### config.mk
export PLATFORM = asap7
export DESIGN_NAME = exu_inst_queue
export DESIGN_NICKNAME = d
export VERILOG_FILES = /design/src/rtl/exu_inst_queue_pkg.sv /design/src/rtl/exu_inst_queue_sync_fifo.sv /design/src/rtl/exu_inst_queue.sv
export SDC_FILE = /design/constraint.sdc
export NUM_CORES = 1
export LEC_CHECK = 0
export ABC_AREA = 1
export CAP_MARGIN = 10
export CORE_MARGIN = 1.5
export CORE_UTILIZATION = 40
export CORNER = TC
export DETAILED_ROUTE_END_ITERATION = 12
export DONT_BUFFER_PORTS = 1
export GPL_ROUTABILITY_DRIVEN = 0
export PLACE_DENSITY = 0.61
export SYNTH_ARGS = -nofsm -noshare
export SYNTH_HDL_FRONTEND = slang
export SYNTH_HIERARCHICAL = 1
export SYNTH_MINIMUM_KEEP_SIZE = 0
export SYNTH_SLANG_ARGS = --single-unit
export TNS_END_PERCENT = 100
### constraint.sdc
# times in ps, capacitances in fF
create_clock -name clk -period 284 [get_ports clk]
set_input_delay 71 -clock clk [delete_from_list [all_inputs] [get_ports clk]]
set_output_delay 71 -clock clk [all_outputs]
set_load 1 [all_outputs]
### src/rtl/exu_inst_queue_pkg.sv
// Shared EXU types: RV32I instruction word layout and the instruction-queue entry.
// Pure type/constant package; no ports, no logic.
// Imported by the instruction queue and its storage sub-module.

// Core register width; same value and guard as the ISA header so either may come first.
`ifndef RV_XLEN
`define RV_XLEN 32
`endif

package exu_inst_queue_pkg;

    // RV32I base instruction word (R-type field split; other formats overlay it).
    typedef struct packed {
        logic [6:0] funct7;
        logic [4:0] rs2;
        logic [4:0] rs1;
        logic [2:0] funct3;
        logic [4:0] rd;
        logic [6:0] opcode;
    } rv32i_inst_t;

    // One buffered fetch result: pc in the upper bits, instruction word below.
    typedef struct packed {
        logic [`RV_XLEN-1:0] pc;
        rv32i_inst_t         inst;
    } iq_entry_t;

    localparam int IQ_ENTRY_W = $bits(iq_entry_t);

endpackage

### src/rtl/exu_inst_queue_sync_fifo.sv
// Generic synchronous FIFO: WIDTH-bit entries, DEPTH (power of two, >= 2) slots.
// Ports: push/wdata in, pop/rdata out (head read combinationally), flush clears
// pointers and count, full/empty/count status from registered state only.

`ifndef RV_XLEN
`define RV_XLEN 32
`endif

module exu_inst_queue_sync_fifo #(
    parameter  int WIDTH = 8,
    parameter  int DEPTH = 4,
    localparam int AW    = $clog2(DEPTH),
    localparam int CW    = AW + 1
) (
    input  logic             clk,
    input  logic             rst,
    input  logic             flush,
    input  logic             push,
    input  logic [WIDTH-1:0] wdata,
    input  logic             pop,
    output logic [WIDTH-1:0] rdata,
    output logic             full,
    output logic             empty,
    output logic [CW-1:0]    count
);

    logic [WIDTH-1:0] mem [DEPTH];
    logic [AW-1:0]    wp;
    logic [AW-1:0]    rp;
    logic [CW-1:0]    cnt;
    logic             do_push;
    logic             do_pop;

    // Requests are qualified by registered status only, so a pop in the same
    // cycle never frees a slot for a push into a full FIFO.
    assign full    = (cnt == CW'(DEPTH));
    assign empty   = (cnt == '0);
    assign do_push = push && !full && !flush;
    assign do_pop  = pop && !empty && !flush;

    // Pointers are exactly AW bits so they wrap DEPTH-1 -> 0 with no extra logic.
    always_ff @(posedge clk) begin
        if (rst || flush) begin
            wp  <= '0;
            rp  <= '0;
            cnt <= '0;
        end else begin
            if (do_push) wp <= wp + 1'b1;
            if (do_pop)  rp <= rp + 1'b1;
            case ({do_push, do_pop})
                2'b10:   cnt <= cnt + 1'b1;
                2'b01:   cnt <= cnt - 1'b1;
                default: cnt <= cnt;
            endcase
        end
    end

    // Storage is never cleared; stale slots are unreachable once pointers reset.
    always_ff @(posedge clk) begin
        if (do_push && !rst) mem[wp] <= wdata;
    end

    assign rdata = mem[rp];
    assign count = cnt;

    a_cnt_bound: assert property (@(posedge clk) disable iff (rst) cnt <= CW'(DEPTH));
    a_no_push_full: assert property (@(posedge clk) disable iff (rst) !(do_push && full));
    a_no_pop_empty: assert property (@(posedge clk) disable iff (rst) !(do_pop && empty));

endmodule

### src/rtl/exu_inst_queue.sv
// Instruction queue between fetch and the EXU handlers: in-order buffer of {pc, inst}.
// Ports: in_vld/in_rdy/in_pc/in_inst from fetch; out_sel/out_pc/out_inst/out_done to
// the handlers; flush drops every entry; count reports occupancy. Head visible 1 cycle after push.

`ifndef RV_XLEN
`define RV_XLEN 32
`endif

module exu_inst_queue
    import exu_inst_queue_pkg::*;
#(
    parameter  int DEPTH = 4,
    localparam int CW    = $clog2(DEPTH) + 1
) (
    input  logic                clk,
    input  logic                rst,
    input  logic                flush,
    input  logic                in_vld,
    output logic                in_rdy,
    input  logic [`RV_XLEN-1:0] in_pc,
    input  rv32i_inst_t         in_inst,
    output logic                out_sel,
    output logic [`RV_XLEN-1:0] out_pc,
    output rv32i_inst_t         out_inst,
    input  logic                out_done,
    output logic [CW-1:0]       count
);

    iq_entry_t in_entry;
    iq_entry_t head;
    logic      full;
    logic      empty;

    assign in_entry.pc   = in_pc;
    assign in_entry.inst = in_inst;

    // The FIFO gates push with !full and pop with !empty internally, so
    // out_done while nothing is selected is harmless.
    exu_inst_queue_sync_fifo #(
        .WIDTH (IQ_ENTRY_W),
        .DEPTH (DEPTH)
    ) u_fifo (
        .clk   (clk),
        .rst   (rst),
        .flush (flush),
        .push  (in_vld),
        .wdata (in_entry),
        .pop   (out_done),
        .rdata (head),
        .full  (full),
        .empty (empty),
        .count (count)
    );

    assign in_rdy   = !full;
    assign out_sel  = !empty;
    assign out_pc   = head.pc;
    assign out_inst = head.inst;

endmodule
After elaboration in Yosys (flattened, before gate mapping) --
Memory sizes are Yosys's and may differ from the RTL's. A register that Yosys moved wholly into a read port is not among the register bits. Index checks and enable logic that the tools add are counted.
Cells by class: add/sub/neg operators 4, equality and inequality tests 3, mux-type cells 5, reduce and logical (&&, ||, !) cells 12
Operators with widths (number):
- case mux 3 bit (2 select lines) | 1
- logical AND 1 bit | 5
- adder 2 x 1 -> 2 bit (second input constant) | 2
- logical NOT 1 bit | 4
- 2-to-1 mux 2 bit | 2
- adder 3 x 1 -> 3 bit (second input constant) | 1
- equality test 3 bit (second input constant) | 1
- logical NOT 3 bit | 1
- subtractor 3 x 1 -> 3 bit (second input constant) | 1
- equality test 2 x 1 -> 1 bit (second input constant) | 1
- equality test 2 bit (second input constant) | 1
- 2-to-1 mux 1 bit | 2
- nonzero test 2 bit | 1
- logical OR 1 bit | 1
Word-level totals: register bits 7, memory bits (writable) 256, input bits 69, output and inout bits 69, memories 1
Memories:
- u_fifo.mem | words 4, bits a word 64, read ports 1, clocked after memory_dff 1, write ports 1, line exu_inst_queue_sync_fifo.sv:27 | logic [WIDTH-1:0] mem [DEPTH];

Longest topological paths before layout --
Gate-level depths: netlist of run 1.
depth in word-level cells 7, depth in mapped cells 9, mapped depth without buffers 7

By module --
Netlist of run 1, hierarchy kept.
Modules (own cells, without submodules):
- exu_inst_queue_sync_fifo | instances 1, cells an instance 1764, area an instance 214.457 um2
- exu_inst_queue | instances 1, cells an instance 2, area an instance 0.146 um2

Worst setup path before layout of run 1 --
Ideal clock, no wire load.
path type flip-flop to flip-flop, from reg u_fifo.cnt[1] (netlist: u_fifo/count[1]), to mem u_fifo/mem[2][10] (netlist bit), setup time 20.4 ps, data arrival time 249.9 ps, setup slack 13.7 ps, cell stages (with the launch flop) 9, buffers on the path 2, clock period less this slack 270.3 ps, cells stage by stage DFFHQNx1 -> NAND2x2 -> INVx2 -> AOI21x1 -> NAND2x1 -> BUFx6f -> BUFx3 -> OR3x1 -> NAND2x1
Between the ends: word-level cells in the longest chain between the ends 7
Ends and longest elaborated chain:
- from (decl) | line exu_inst_queue_sync_fifo.sv:30 | logic [CW-1:0] cnt;
- from (signal assigned) | line exu_inst_queue_sync_fifo.sv:51 | 2'b10: cnt <= cnt + 1'b1;
- from (signal assigned) | line exu_inst_queue_sync_fifo.sv:52 | 2'b01: cnt <= cnt - 1'b1;
- from (signal assigned) | line exu_inst_queue_sync_fifo.sv:53 | default: cnt <= cnt;
- equality test 3 bit | line exu_inst_queue_sync_fifo.sv:36 | assign full = (cnt == CW'(DEPTH));
- logical NOT 1 bit | line exu_inst_queue_sync_fifo.sv:38 | assign do_push = push && !full && !flush;
- logical AND 1 bit (2 in a row) | line exu_inst_queue_sync_fifo.sv:38
- logical AND 1 bit | line exu_inst_queue_sync_fifo.sv:60 | if (do_push && !rst) mem[wp] <= wdata;
- 2-to-1 mux 1 bit | line exu_inst_queue_sync_fifo.sv:60
- 2-to-1 mux 1 bit (not written as such) | line exu_inst_queue_sync_fifo.sv:60
- to (decl) | line exu_inst_queue_sync_fifo.sv:27
No other way between the ends.

Final worst setup path of run 1 --
from reg u_fifo.wp[1], to mem u_fifo/mem[1][28] (netlist bit)
RTL lines:
- from (decl) | line exu_inst_queue_sync_fifo.sv:28 | logic [AW-1:0] wp;
- from (signal assigned) | line exu_inst_queue_sync_fifo.sv:48 | if (do_push) wp <= wp + 1'b1;
No word-level cell before the write port.

==> results of run 1 <==
critical path, delay by kind of cell (launching register included):
kind                   cells  cell delay [ps]
buffers and inverters      1               41
DFF                        1               85
and+or+nand+nor            2              110
what timing repair did:
item	in CTS	in global routing
hold buffers	65	1
setup buffers	5	51
cloned	2	50
endpoints found under the setup margin	66	307
gates resized for setup	34	200
endpoints found under the hold margin	239	1
pin swaps	63	135
power breakdown:
| part | total, mW | switching [mW] | internal, mW |
|---|---|---|---|
| Clock | 0.805 | 0.393 | 0.412 |
| Sequential | 1.35 | 0.0630 | 1.28 |
| Combinational | 0.509 | 0.258 | 0.251 |
| Total | 2.66 | 0.714 | 1.94 |
cells in the final DEF, fill, tap and decap left out, types with 16 or more instances in the layout:
master    netlist  final
AO21x1        385    385
BUFx12f        11     71
BUFx16f         0     18
BUFx2         106     69
BUFx3           6     29
BUFx6f          8     55
DFFHQNx1      265    262
INVx1         206    201
NAND2x1       326    325
NAND3x1       128    122
NOR2x1         19     16
OAI21x1       135    135
OR3x1         130    130
area by class of cell:
cell class | count | area, um^2 | area share
multi-input combinational | 1138 | 114 | 0.455
sequential | 265 | 77.3 | 0.308
timing repair buffer | 246 | 39.0 | 0.155
inverter | 211 | 9.59 | 0.0382
clock buffer | 24 | 5.70 | 0.0227
tap | 170 | 4.96 | 0.0197
timing repair inverter | 2 | 0.248 | 0.000987
clock inverter | 1 | 0.0729 | 0.000290
sequential cells by signal (all words and copies together) (netlist names), named ones only:
| signal | flops |
|---|---|
| u_fifo/count | 3 |
| u_fifo/mem | 256 |
| u_fifo/rp | 2 |
| u_fifo/wp | 2 |
metal layers:
layer,wire [um],track usage
M5,124,0.0150
M2,2340,0.206
M4,464,0.0188
M3,2740,0.178
M7,0,0
M6,0,0
stage by stage:
stage	power [mW]	hold WS, ps
floorplan	1.76	60.0
global placement	1.81	61.0
detailed placement	1.82	61.5
CTS	2.63	0.0544
global route	2.73	0.202
finish	2.66	4.95
cell families after synthesis:
family                 after synthesis
flip-flops                         265
buffers and inverters              363
AO/OA/AOI/OAI                      528
AND/OR/NAND/NOR                    610
worst paths after layout:
| path | startpoint | end | cells after the start |
|---|---|---|---|
| max reg2reg | u_fifo/wp[1]$_SDFFE_PP0P_ | u_fifo/mem[1][28]$_DFFE_PP_ | 3 |
| max | u_fifo/wp[1]$_SDFFE_PP0P_ | u_fifo/mem[1][28]$_DFFE_PP_ | 3 |
| min reg2reg | u_fifo/mem[3][56]$_DFFE_PP_ | u_fifo/mem[3][56]$_DFFE_PP_ | 3 |
| min | in_inst[30] | u_fifo/mem[0][30]$_DFFE_PP_ | 3 |
==> results.cfg, run 1 <==
[outcome]
status = finished, violations left
violations = slew limit, setup timing

[final_layout]
drive_gt1_frac = 0.162
instances_no_fill = 2057
final_area_um2 = 251
nFillCells = 2547
final_util = 0.474
antenna_cells = 0
fin_nets = 1950
syn_to_final_growth_pct = 17.1

[placement]
dp_cells = 1863
placedInstanceArea_um2 = 216
io_buffer_count = 0
place_ws_ps = 3.19
dpl.hpwl_um = 3150

[routing]
first_pass_iters = 4
route.vias.total = 15483
drt-initial-drc-count = 236
avgViaCountPerCell = 7.53
wl_um = 5660
ant_nets = 0
wl_per_cell_um = 2.75
post-route-drc-count = 0

[run]
maxCapViolations = 0

[pwr]
p_per_area_mw_per_mm2 = 10600
ir_drop_v = 0.00452
p_leak_nw = 271

[critical_path]
arrival_ps = 481
critical-path-slowest-cell = NAND3x1
r2r_setup_slack_ps = -120
end_kind = register
worstSetupStartpointType = register
worstSetupPathType = register to register
critPathMaxStageDelay_ps = 94
crit_fanout = 81
cp.required_ps = 362
crit_chain = BUFx24 > NAND3x1 > NAND2x1

[global_route]
grt_first_pass_wirelength_um = 7550
grt_pass1_vias = 13658
globalRouteOverflowTotal = 0
grt_max_degree = 82
grtUsageTotal = 0.0863

[sta]
finalWorstPathRequiredPeriod_ps = 404
fin_tns_setup_ps = -11425
setup_viol_count_final = 306
finClkSkew_ps = 7.07
worst_pin_slew_ps = 523
max_freq_mhz = 2480
drv_slew = 59
fin_crit_sh = 1.42
slew_headroom = -0.633
worst_slack_ps = -120
rsz0062_at_grt = yes
hold_violations = 0

[floorplan]
initial_core_util = 0.405
die_w_um = 26.2
rows = 85
core_um2 = 530
num_io_pins = 138
die_h_um = 26.2
die-area_um2 = 684

[clock_network]
numCtsBuffers = 17
cts_tree = done
clk_pin_slew_worst_paths_ps = 16
cts_buffer_depth = 3
cts-root-buf = BUFx8
clkLatencyLatePin_ps = 85
htree_num_levels = 1
cts.sinks = 265

[logic_synthesis]
synth_comb_area_leader = simple AND/OR/NAND/NOR gates
synth_simple_gate_area_frac = 0.293
synth_fa_ha_area_frac = 0
ys_ff_latch = 265
yosys.cell_types.count = 21
synth-main-ff-cell = DFFHQNx1
synth.most_common_cell = AO21x1
synth.top_cell.area_share = 0.360
synth_async_sr_flop_share = 0
synth_common_cells = 385 x AO21x1, 326 x NAND2x1, 265 x DFFHQNx1
synth-compound-area-share = 0.234
synth_area_leaders = DFFHQNx1 36%, AO21x1 16%, NAND2x1 13%, NAND3x1 9.6%, OAI21x1 7.3%
syn-num-nets = 1835
syn_avg_cell_area_um2 = 0.122
yosysWarnings = 33
synth_xor_area_frac = 0
synth_area_leader_cell = DFFHQNx1
seq_area_frac_synth = 0.360
netlist_area_um2 = 215
synthesis.instances = 1766

[hold_path]
hold_path.class = input pin to register
(Power assumes the default switching activity.)
==> inputs of run 2 (changes only) <==
==> constraint.sdc (replaced) <==
# times in ps, capacitances in fF
create_clock -name clk -period 284 [get_ports clk]
set_input_delay 71 -clock clk [delete_from_list [all_inputs] [get_ports clk]]
set_output_delay 71 -clock clk [all_outputs]
set_load 2 [all_outputs]
==> results.cfg, run 2 (synthesis gave the netlist of run 1 again) <==
[outcome]
status = finished, violations left
violations = slew limit, setup timing

[global_route]
grt_first_pass_wirelength_um = 7480
grtUsageTotal = 0.0852
grt_pass1_vias = 13533
grt_max_degree = 65
globalRouteOverflowTotal = 0

[run]
maxCapViolations = 0

[critical_path]
worstSetupStartpointType = register
end_kind = output port
timing.rr.start = u_fifo/wp[1]$_SDFFE_PP0P_
cp.required_ps = 213
crit_fanout = 36
r2r_setup_slack_ps = -43
r2r-end = u_fifo/mem[1][33]$_DFFE_PP_
arrival_ps = 312
worstSetupPathType = register to output port
rr_worst_depth = 3

[clock_network]
cts.sinks = 265
cts-root-buf = BUFx8
htree_num_levels = 1
clk_pin_slew_worst_paths_ps = 18
cts_buffer_depth = 3
cts_tree = done
numCtsBuffers = 17
clkLatencyLatePin_ps = 85

[pwr]
p_per_area_mw_per_mm2 = 10500
ir_drop_v = 0.00468
p_leak_nw = 278

[final_layout]
antenna_cells = 0
instances_no_fill = 2065
syn_to_final_growth_pct = 22.4
top_register = u_fifo/mem
final_util = 0.495
final_cell_mix = 385 x AO21x1, 325 x NAND2x1, 262 x DFFHQNx1
largest_reg_flops = 256
fin_nets = 1955
drive_gt1_frac = 0.212
final_common_cell = AO21x1

[floorplan]
die_h_um = 26.2
num_io_pins = 138
rows = 85
die_w_um = 26.2
die-area_um2 = 684
core_um2 = 530
initial_core_util = 0.405

[sta]
finClkSkew_ps = 6.91
hold_violations = 0
max_freq_mhz = 2610
worst_slack_ps = -98.8
rsz0062_at_grt = yes
finalWorstPathRequiredPeriod_ps = 383
fin_crit_sh = 1.35
drv_slew = 45
setup_viol_count_final = 307
worst_pin_slew_ps = 377
slew_headroom = -0.178

[placement]
dpl.hpwl_um = 3200
io_buffer_count = 0
dp_cells = 1877
place_ws_ps = 0.838

[hold_path]
min_to = u_fifo/mem[1][53]$_DFFE_PP_
hold_path.class = input pin to register
min_from = in_pc[21]
whs_path_depth = 3

[routing]
ant_nets = 0
avgViaCountPerCell = 7.42
post-route-drc-count = 0
drt-initial-drc-count = 231
m2_length_um = 2210
wl_m4_um = 464
route.vias.total = 15320
dr_wl_m3_um = 2680
wl_um = 5490
wl_per_cell_um = 2.66
first_pass_iters = 4
[run 2: cell count changes in the layout (fill, tap and decap cells not counted), moves of 3 or more]
| cell | before | now |
|---|---|---|
| BUFx2 | 69 | 66 |
| NAND3x2 | 6 | 93 |
| BUFx3 | 29 | 38 |
| NAND3x1 | 122 | 35 |
| BUFx16f | 18 | 15 |
[run 2: how the worst max path moves through the flow]
stage / endpoint / slack, ps / from
3_3_place_gp: out_inst[1] / 3 / register
4_1_cts: out_pc[7] / -91 / register
5_1_grt: out_inst[14] / -108 / register
3_5_place_dp: out_inst[1] / 0.8 / register
2_1_floorplan: u_fifo/mem[2][10]$_DFFE_PP_ / 14 / u_fifo/count[1]$_SDFFE_PP0P_
6_report: out_inst[15] / -99 / register
[run 2: layer usage]
metal  GRT usage  share of wire
M7             0              0
M6             0              0
M5        0.0133          0.022
M4        0.0154          0.085
M3         0.174           0.49
M2         0.209           0.40
[run 2: where the power goes]
part | internal, mW | switching, mW | total [mW]
logic | 0.248 | 0.288 | 0.536
clock network | 0.454 | 0.421 | 0.874
registers | 1.28 | 0.0622 | 1.34
total | 1.98 | 0.771 | 2.75
[run 2: stage by stage]
step                area, um^2  total power [mW]  hold WS, ps  TNS (ps)
floorplan                  215              1.78         60.0         0
global placement           217              1.83         61.0         0
detailed placement         217              1.84         61.4         0
CTS                        231              2.72         12.1     -5859
global route               263              2.82         11.2    -13644
finish                     263              2.75         13.8    -10471
[run 2: repair_timing]
item / CTS / global route
resized for setup: 29 / 284
cloned: 2 / 39
hold buffers: 65 / 0
hold endpoints to repair: 247 / 0
setup buffers: 10 / 49
pin swaps: 51 / 161
setup endpoints to repair: 67 / 312
[run 2: critical path, stage by stage (launching register included)]
cell and delay, ps:
DFFHQNx3 81, INVx5 21, BUFx12f 25, AO21x1 34, AO21x1 25, NAND2x1 21
[run 2: cell type report]
class / instances / area, um^2
clock buffer: 22 / 5.96
clock inverter: 6 / 1.02
fill: 2532 / 268
inverter: 211 / 9.55
multi-input combinational: 1138 / 126
sequential: 265 / 77.3
tap: 170 / 4.96
timing repair buffer: 251 / 37.7
timing repair inverter: 2 / 0.335
==> inputs of run 3 (changes only) <==
--- a/config.mk
+++ b/config.mk
@@ -13,6 +13,7 @@
 export DETAILED_ROUTE_END_ITERATION = 12
 export DONT_BUFFER_PORTS = 1
 export GPL_ROUTABILITY_DRIVEN = 0
+export HOLD_SLACK_MARGIN = 2.0
 export PLACE_DENSITY = 0.61
 export SYNTH_ARGS = -nofsm -noshare
 export SYNTH_HDL_FRONTEND = slang
==> constraint.sdc (replaced) <==
# times in ps, capacitances in fF
create_clock -name clk -period 497 [get_ports clk]
set_input_delay 124.25 -clock clk [delete_from_list [all_inputs] [get_ports clk]]
set_output_delay 124.25 -clock clk [all_outputs]
set_load 2 [all_outputs]
==> results.cfg, run 3 (synthesis gave the netlist of run 1 again) <==
[sta]
fin_crit_sh = 0.969
setup_viol_count_final = 0
finClkSkew_ps = 6.10
fin_tns_setup_ps = 0
worst_pin_slew_ps = 434
finalWorstPathRequiredPeriod_ps = 482
whs_ps = 45.7
hold_violations = 0
max_freq_mhz = 2080
worst_slack_ps = 15.2
drv_slew = 52
slew_headroom = -0.355
rsz0062_at_grt = no

[global_route]
grt_first_pass_wirelength_um = 7160
grt_pass1_vias = 13150
grtUsageTotal = 0.0816
grt_max_degree = 129
globalRouteOverflowTotal = 0

[final_layout]
syn_to_final_growth_pct = 0.353
top_register = u_fifo/mem
final_area_um2 = 215
fin_nets = 1733
antenna_cells = 0
drive_gt1_frac = 0.0484
final_cell_mix = 385 x AO21x1, 326 x NAND2x1, 262 x DFFHQNx1
instances_no_fill = 1842
largest_reg_flops = 256
final_common_cell = AO21x1

[pwr]
ir_drop_v = 0.00216
p_leak_nw = 184
p_per_area_mw_per_mm2 = 7000

[clock_network]
cts-root-buf = BUFx8
postCtsSetupRepairBufs = 0
ctsHoldBuffers = 0
cts.sinks = 265
cts_buffer_depth = 3
numCtsBuffers = 17
cts_resized = 0
clkLatencyLatePin_ps = 84
cts_tree = done
clk_pin_slew_worst_paths_ps = 18
htree_num_levels = 1

[placement]
dpl.hpwl_um = 2760
place_ws_ps = 100
io_buffer_count = 0
placedInstanceArea_um2 = 209
dp_cells = 1815

[routing]
route.vias.total = 14107
drt-initial-drc-count = 270
wl_per_cell_um = 2.58
wl_um = 4740
post-route-drc-count = 0
avgViaCountPerCell = 7.66
first_pass_iters = 4
ant_nets = 0

[critical_path]
timing.critical_path.to = out_inst[24]
rr_worst_depth = 6
crit_chain = BUFx6f > AO21x1 > AO21x1 > NAND2x1
r2r-end = u_fifo/mem[1][31]$_DFFE_PP_
critPathMaxStageDelay_ps = 75
cpMostUsedCell = AO21x1
end_kind = output port
timing.rr.start = u_fifo/count[0]$_SDFFE_PP0P_
cp.depth = 4
critical-path-slowest-cell = DFFHQNx3
worstSetupPathType = register to output port
crit_fanout = 128
cp_num_buf_inv = 1
critical-path-top-delay-family = flip-flops
arrival_ps = 358
r2r_setup_slack_ps = 51
cp.required_ps = 373
worstSetupStartpointType = register

[floorplan]
die_w_um = 26.2
die-area_um2 = 684
die_h_um = 26.2
num_io_pins = 138
initial_core_util = 0.405
rows = 85
core_um2 = 530

[hold_path]
hold_path.class = input pin to register
whs_path_depth = 2

[outcome]
status = finished, violations left
violations = slew limit

[run]
maxCapViolations = 0
-- run 3: cell types whose count changed in the layout (fill, tap and decap cells not counted), moves of 3 or more --
cell | previous run | this run
BUFx12f | 72 | 0
NOR2x1 | 16 | 19
BUFx4f | 10 | 5
NOR2x2 | 3 | 0
BUFx3 | 38 | 14
BUFx2 | 66 | 0
INVx5 | 4 | 1
BUFx6f | 57 | 15
NAND3x1 | 35 | 128
BUFx4 | 8 | 0
NAND3x2 | 93 | 0
-- run 3: worst min path at each step --
stage / start / endpoint
global placement: u_fifo/mem[3][56]$_DFFE_PP_ / u_fifo/mem[3][56]$_DFFE_PP_
CTS: in_inst[12] / u_fifo/mem[1][12]$_DFFE_PP_
floorplan: u_fifo/mem[3][0]$_DFFE_PP_ / u_fifo/mem[3][0]$_DFFE_PP_
finish: in_inst[12] / u_fifo/mem[1][12]$_DFFE_PP_
global route: in_inst[20] / u_fifo/mem[1][20]$_DFFE_PP_
detailed placement: u_fifo/mem[3][49]$_DFFE_PP_ / u_fifo/mem[3][49]$_DFFE_PP_
-- run 3: power by group --
| part | switching, mW | internal (mW) | leakage (nW) |
|---|---|---|---|
| clock | 0.234 | 0.253 | 9.59 |
| sequential | 0.0331 | 0.732 | 59.0 |
| combinational | 0.138 | 0.117 | 115 |
-- run 3: final cells by class --
| cell class | instances | area, um^2 |
|---|---|---|
| flip-flops and latches | 265 | 77.3 |
| clock buffers | 24 | 6.01 |
| inverters | 211 | 9.49 |
| repair buffers | 31 | 3.82 |
| well taps | 170 | 4.96 |
| multi-input cells | 1138 | 113 |
| clock inverters | 3 | 0.496 |
| fillers | 2569 | 315 |
-- run 3: routing by layer --
metal  global-route usage  routed length (um)
M2                  0.187                1880
M5                 0.0151                 132
M7                      0                   0
M6                      0                   0
M3                  0.168                2290
M4                 0.0246                 450
-- run 3: stage by stage --
step	total power, mW	util
after floorplan	1.02	-
after global placement	1.04	0.394
after detailed placement	1.04	0.394
after CTS	1.52	0.406
after global routing	1.55	0.406
final	1.51	0.406
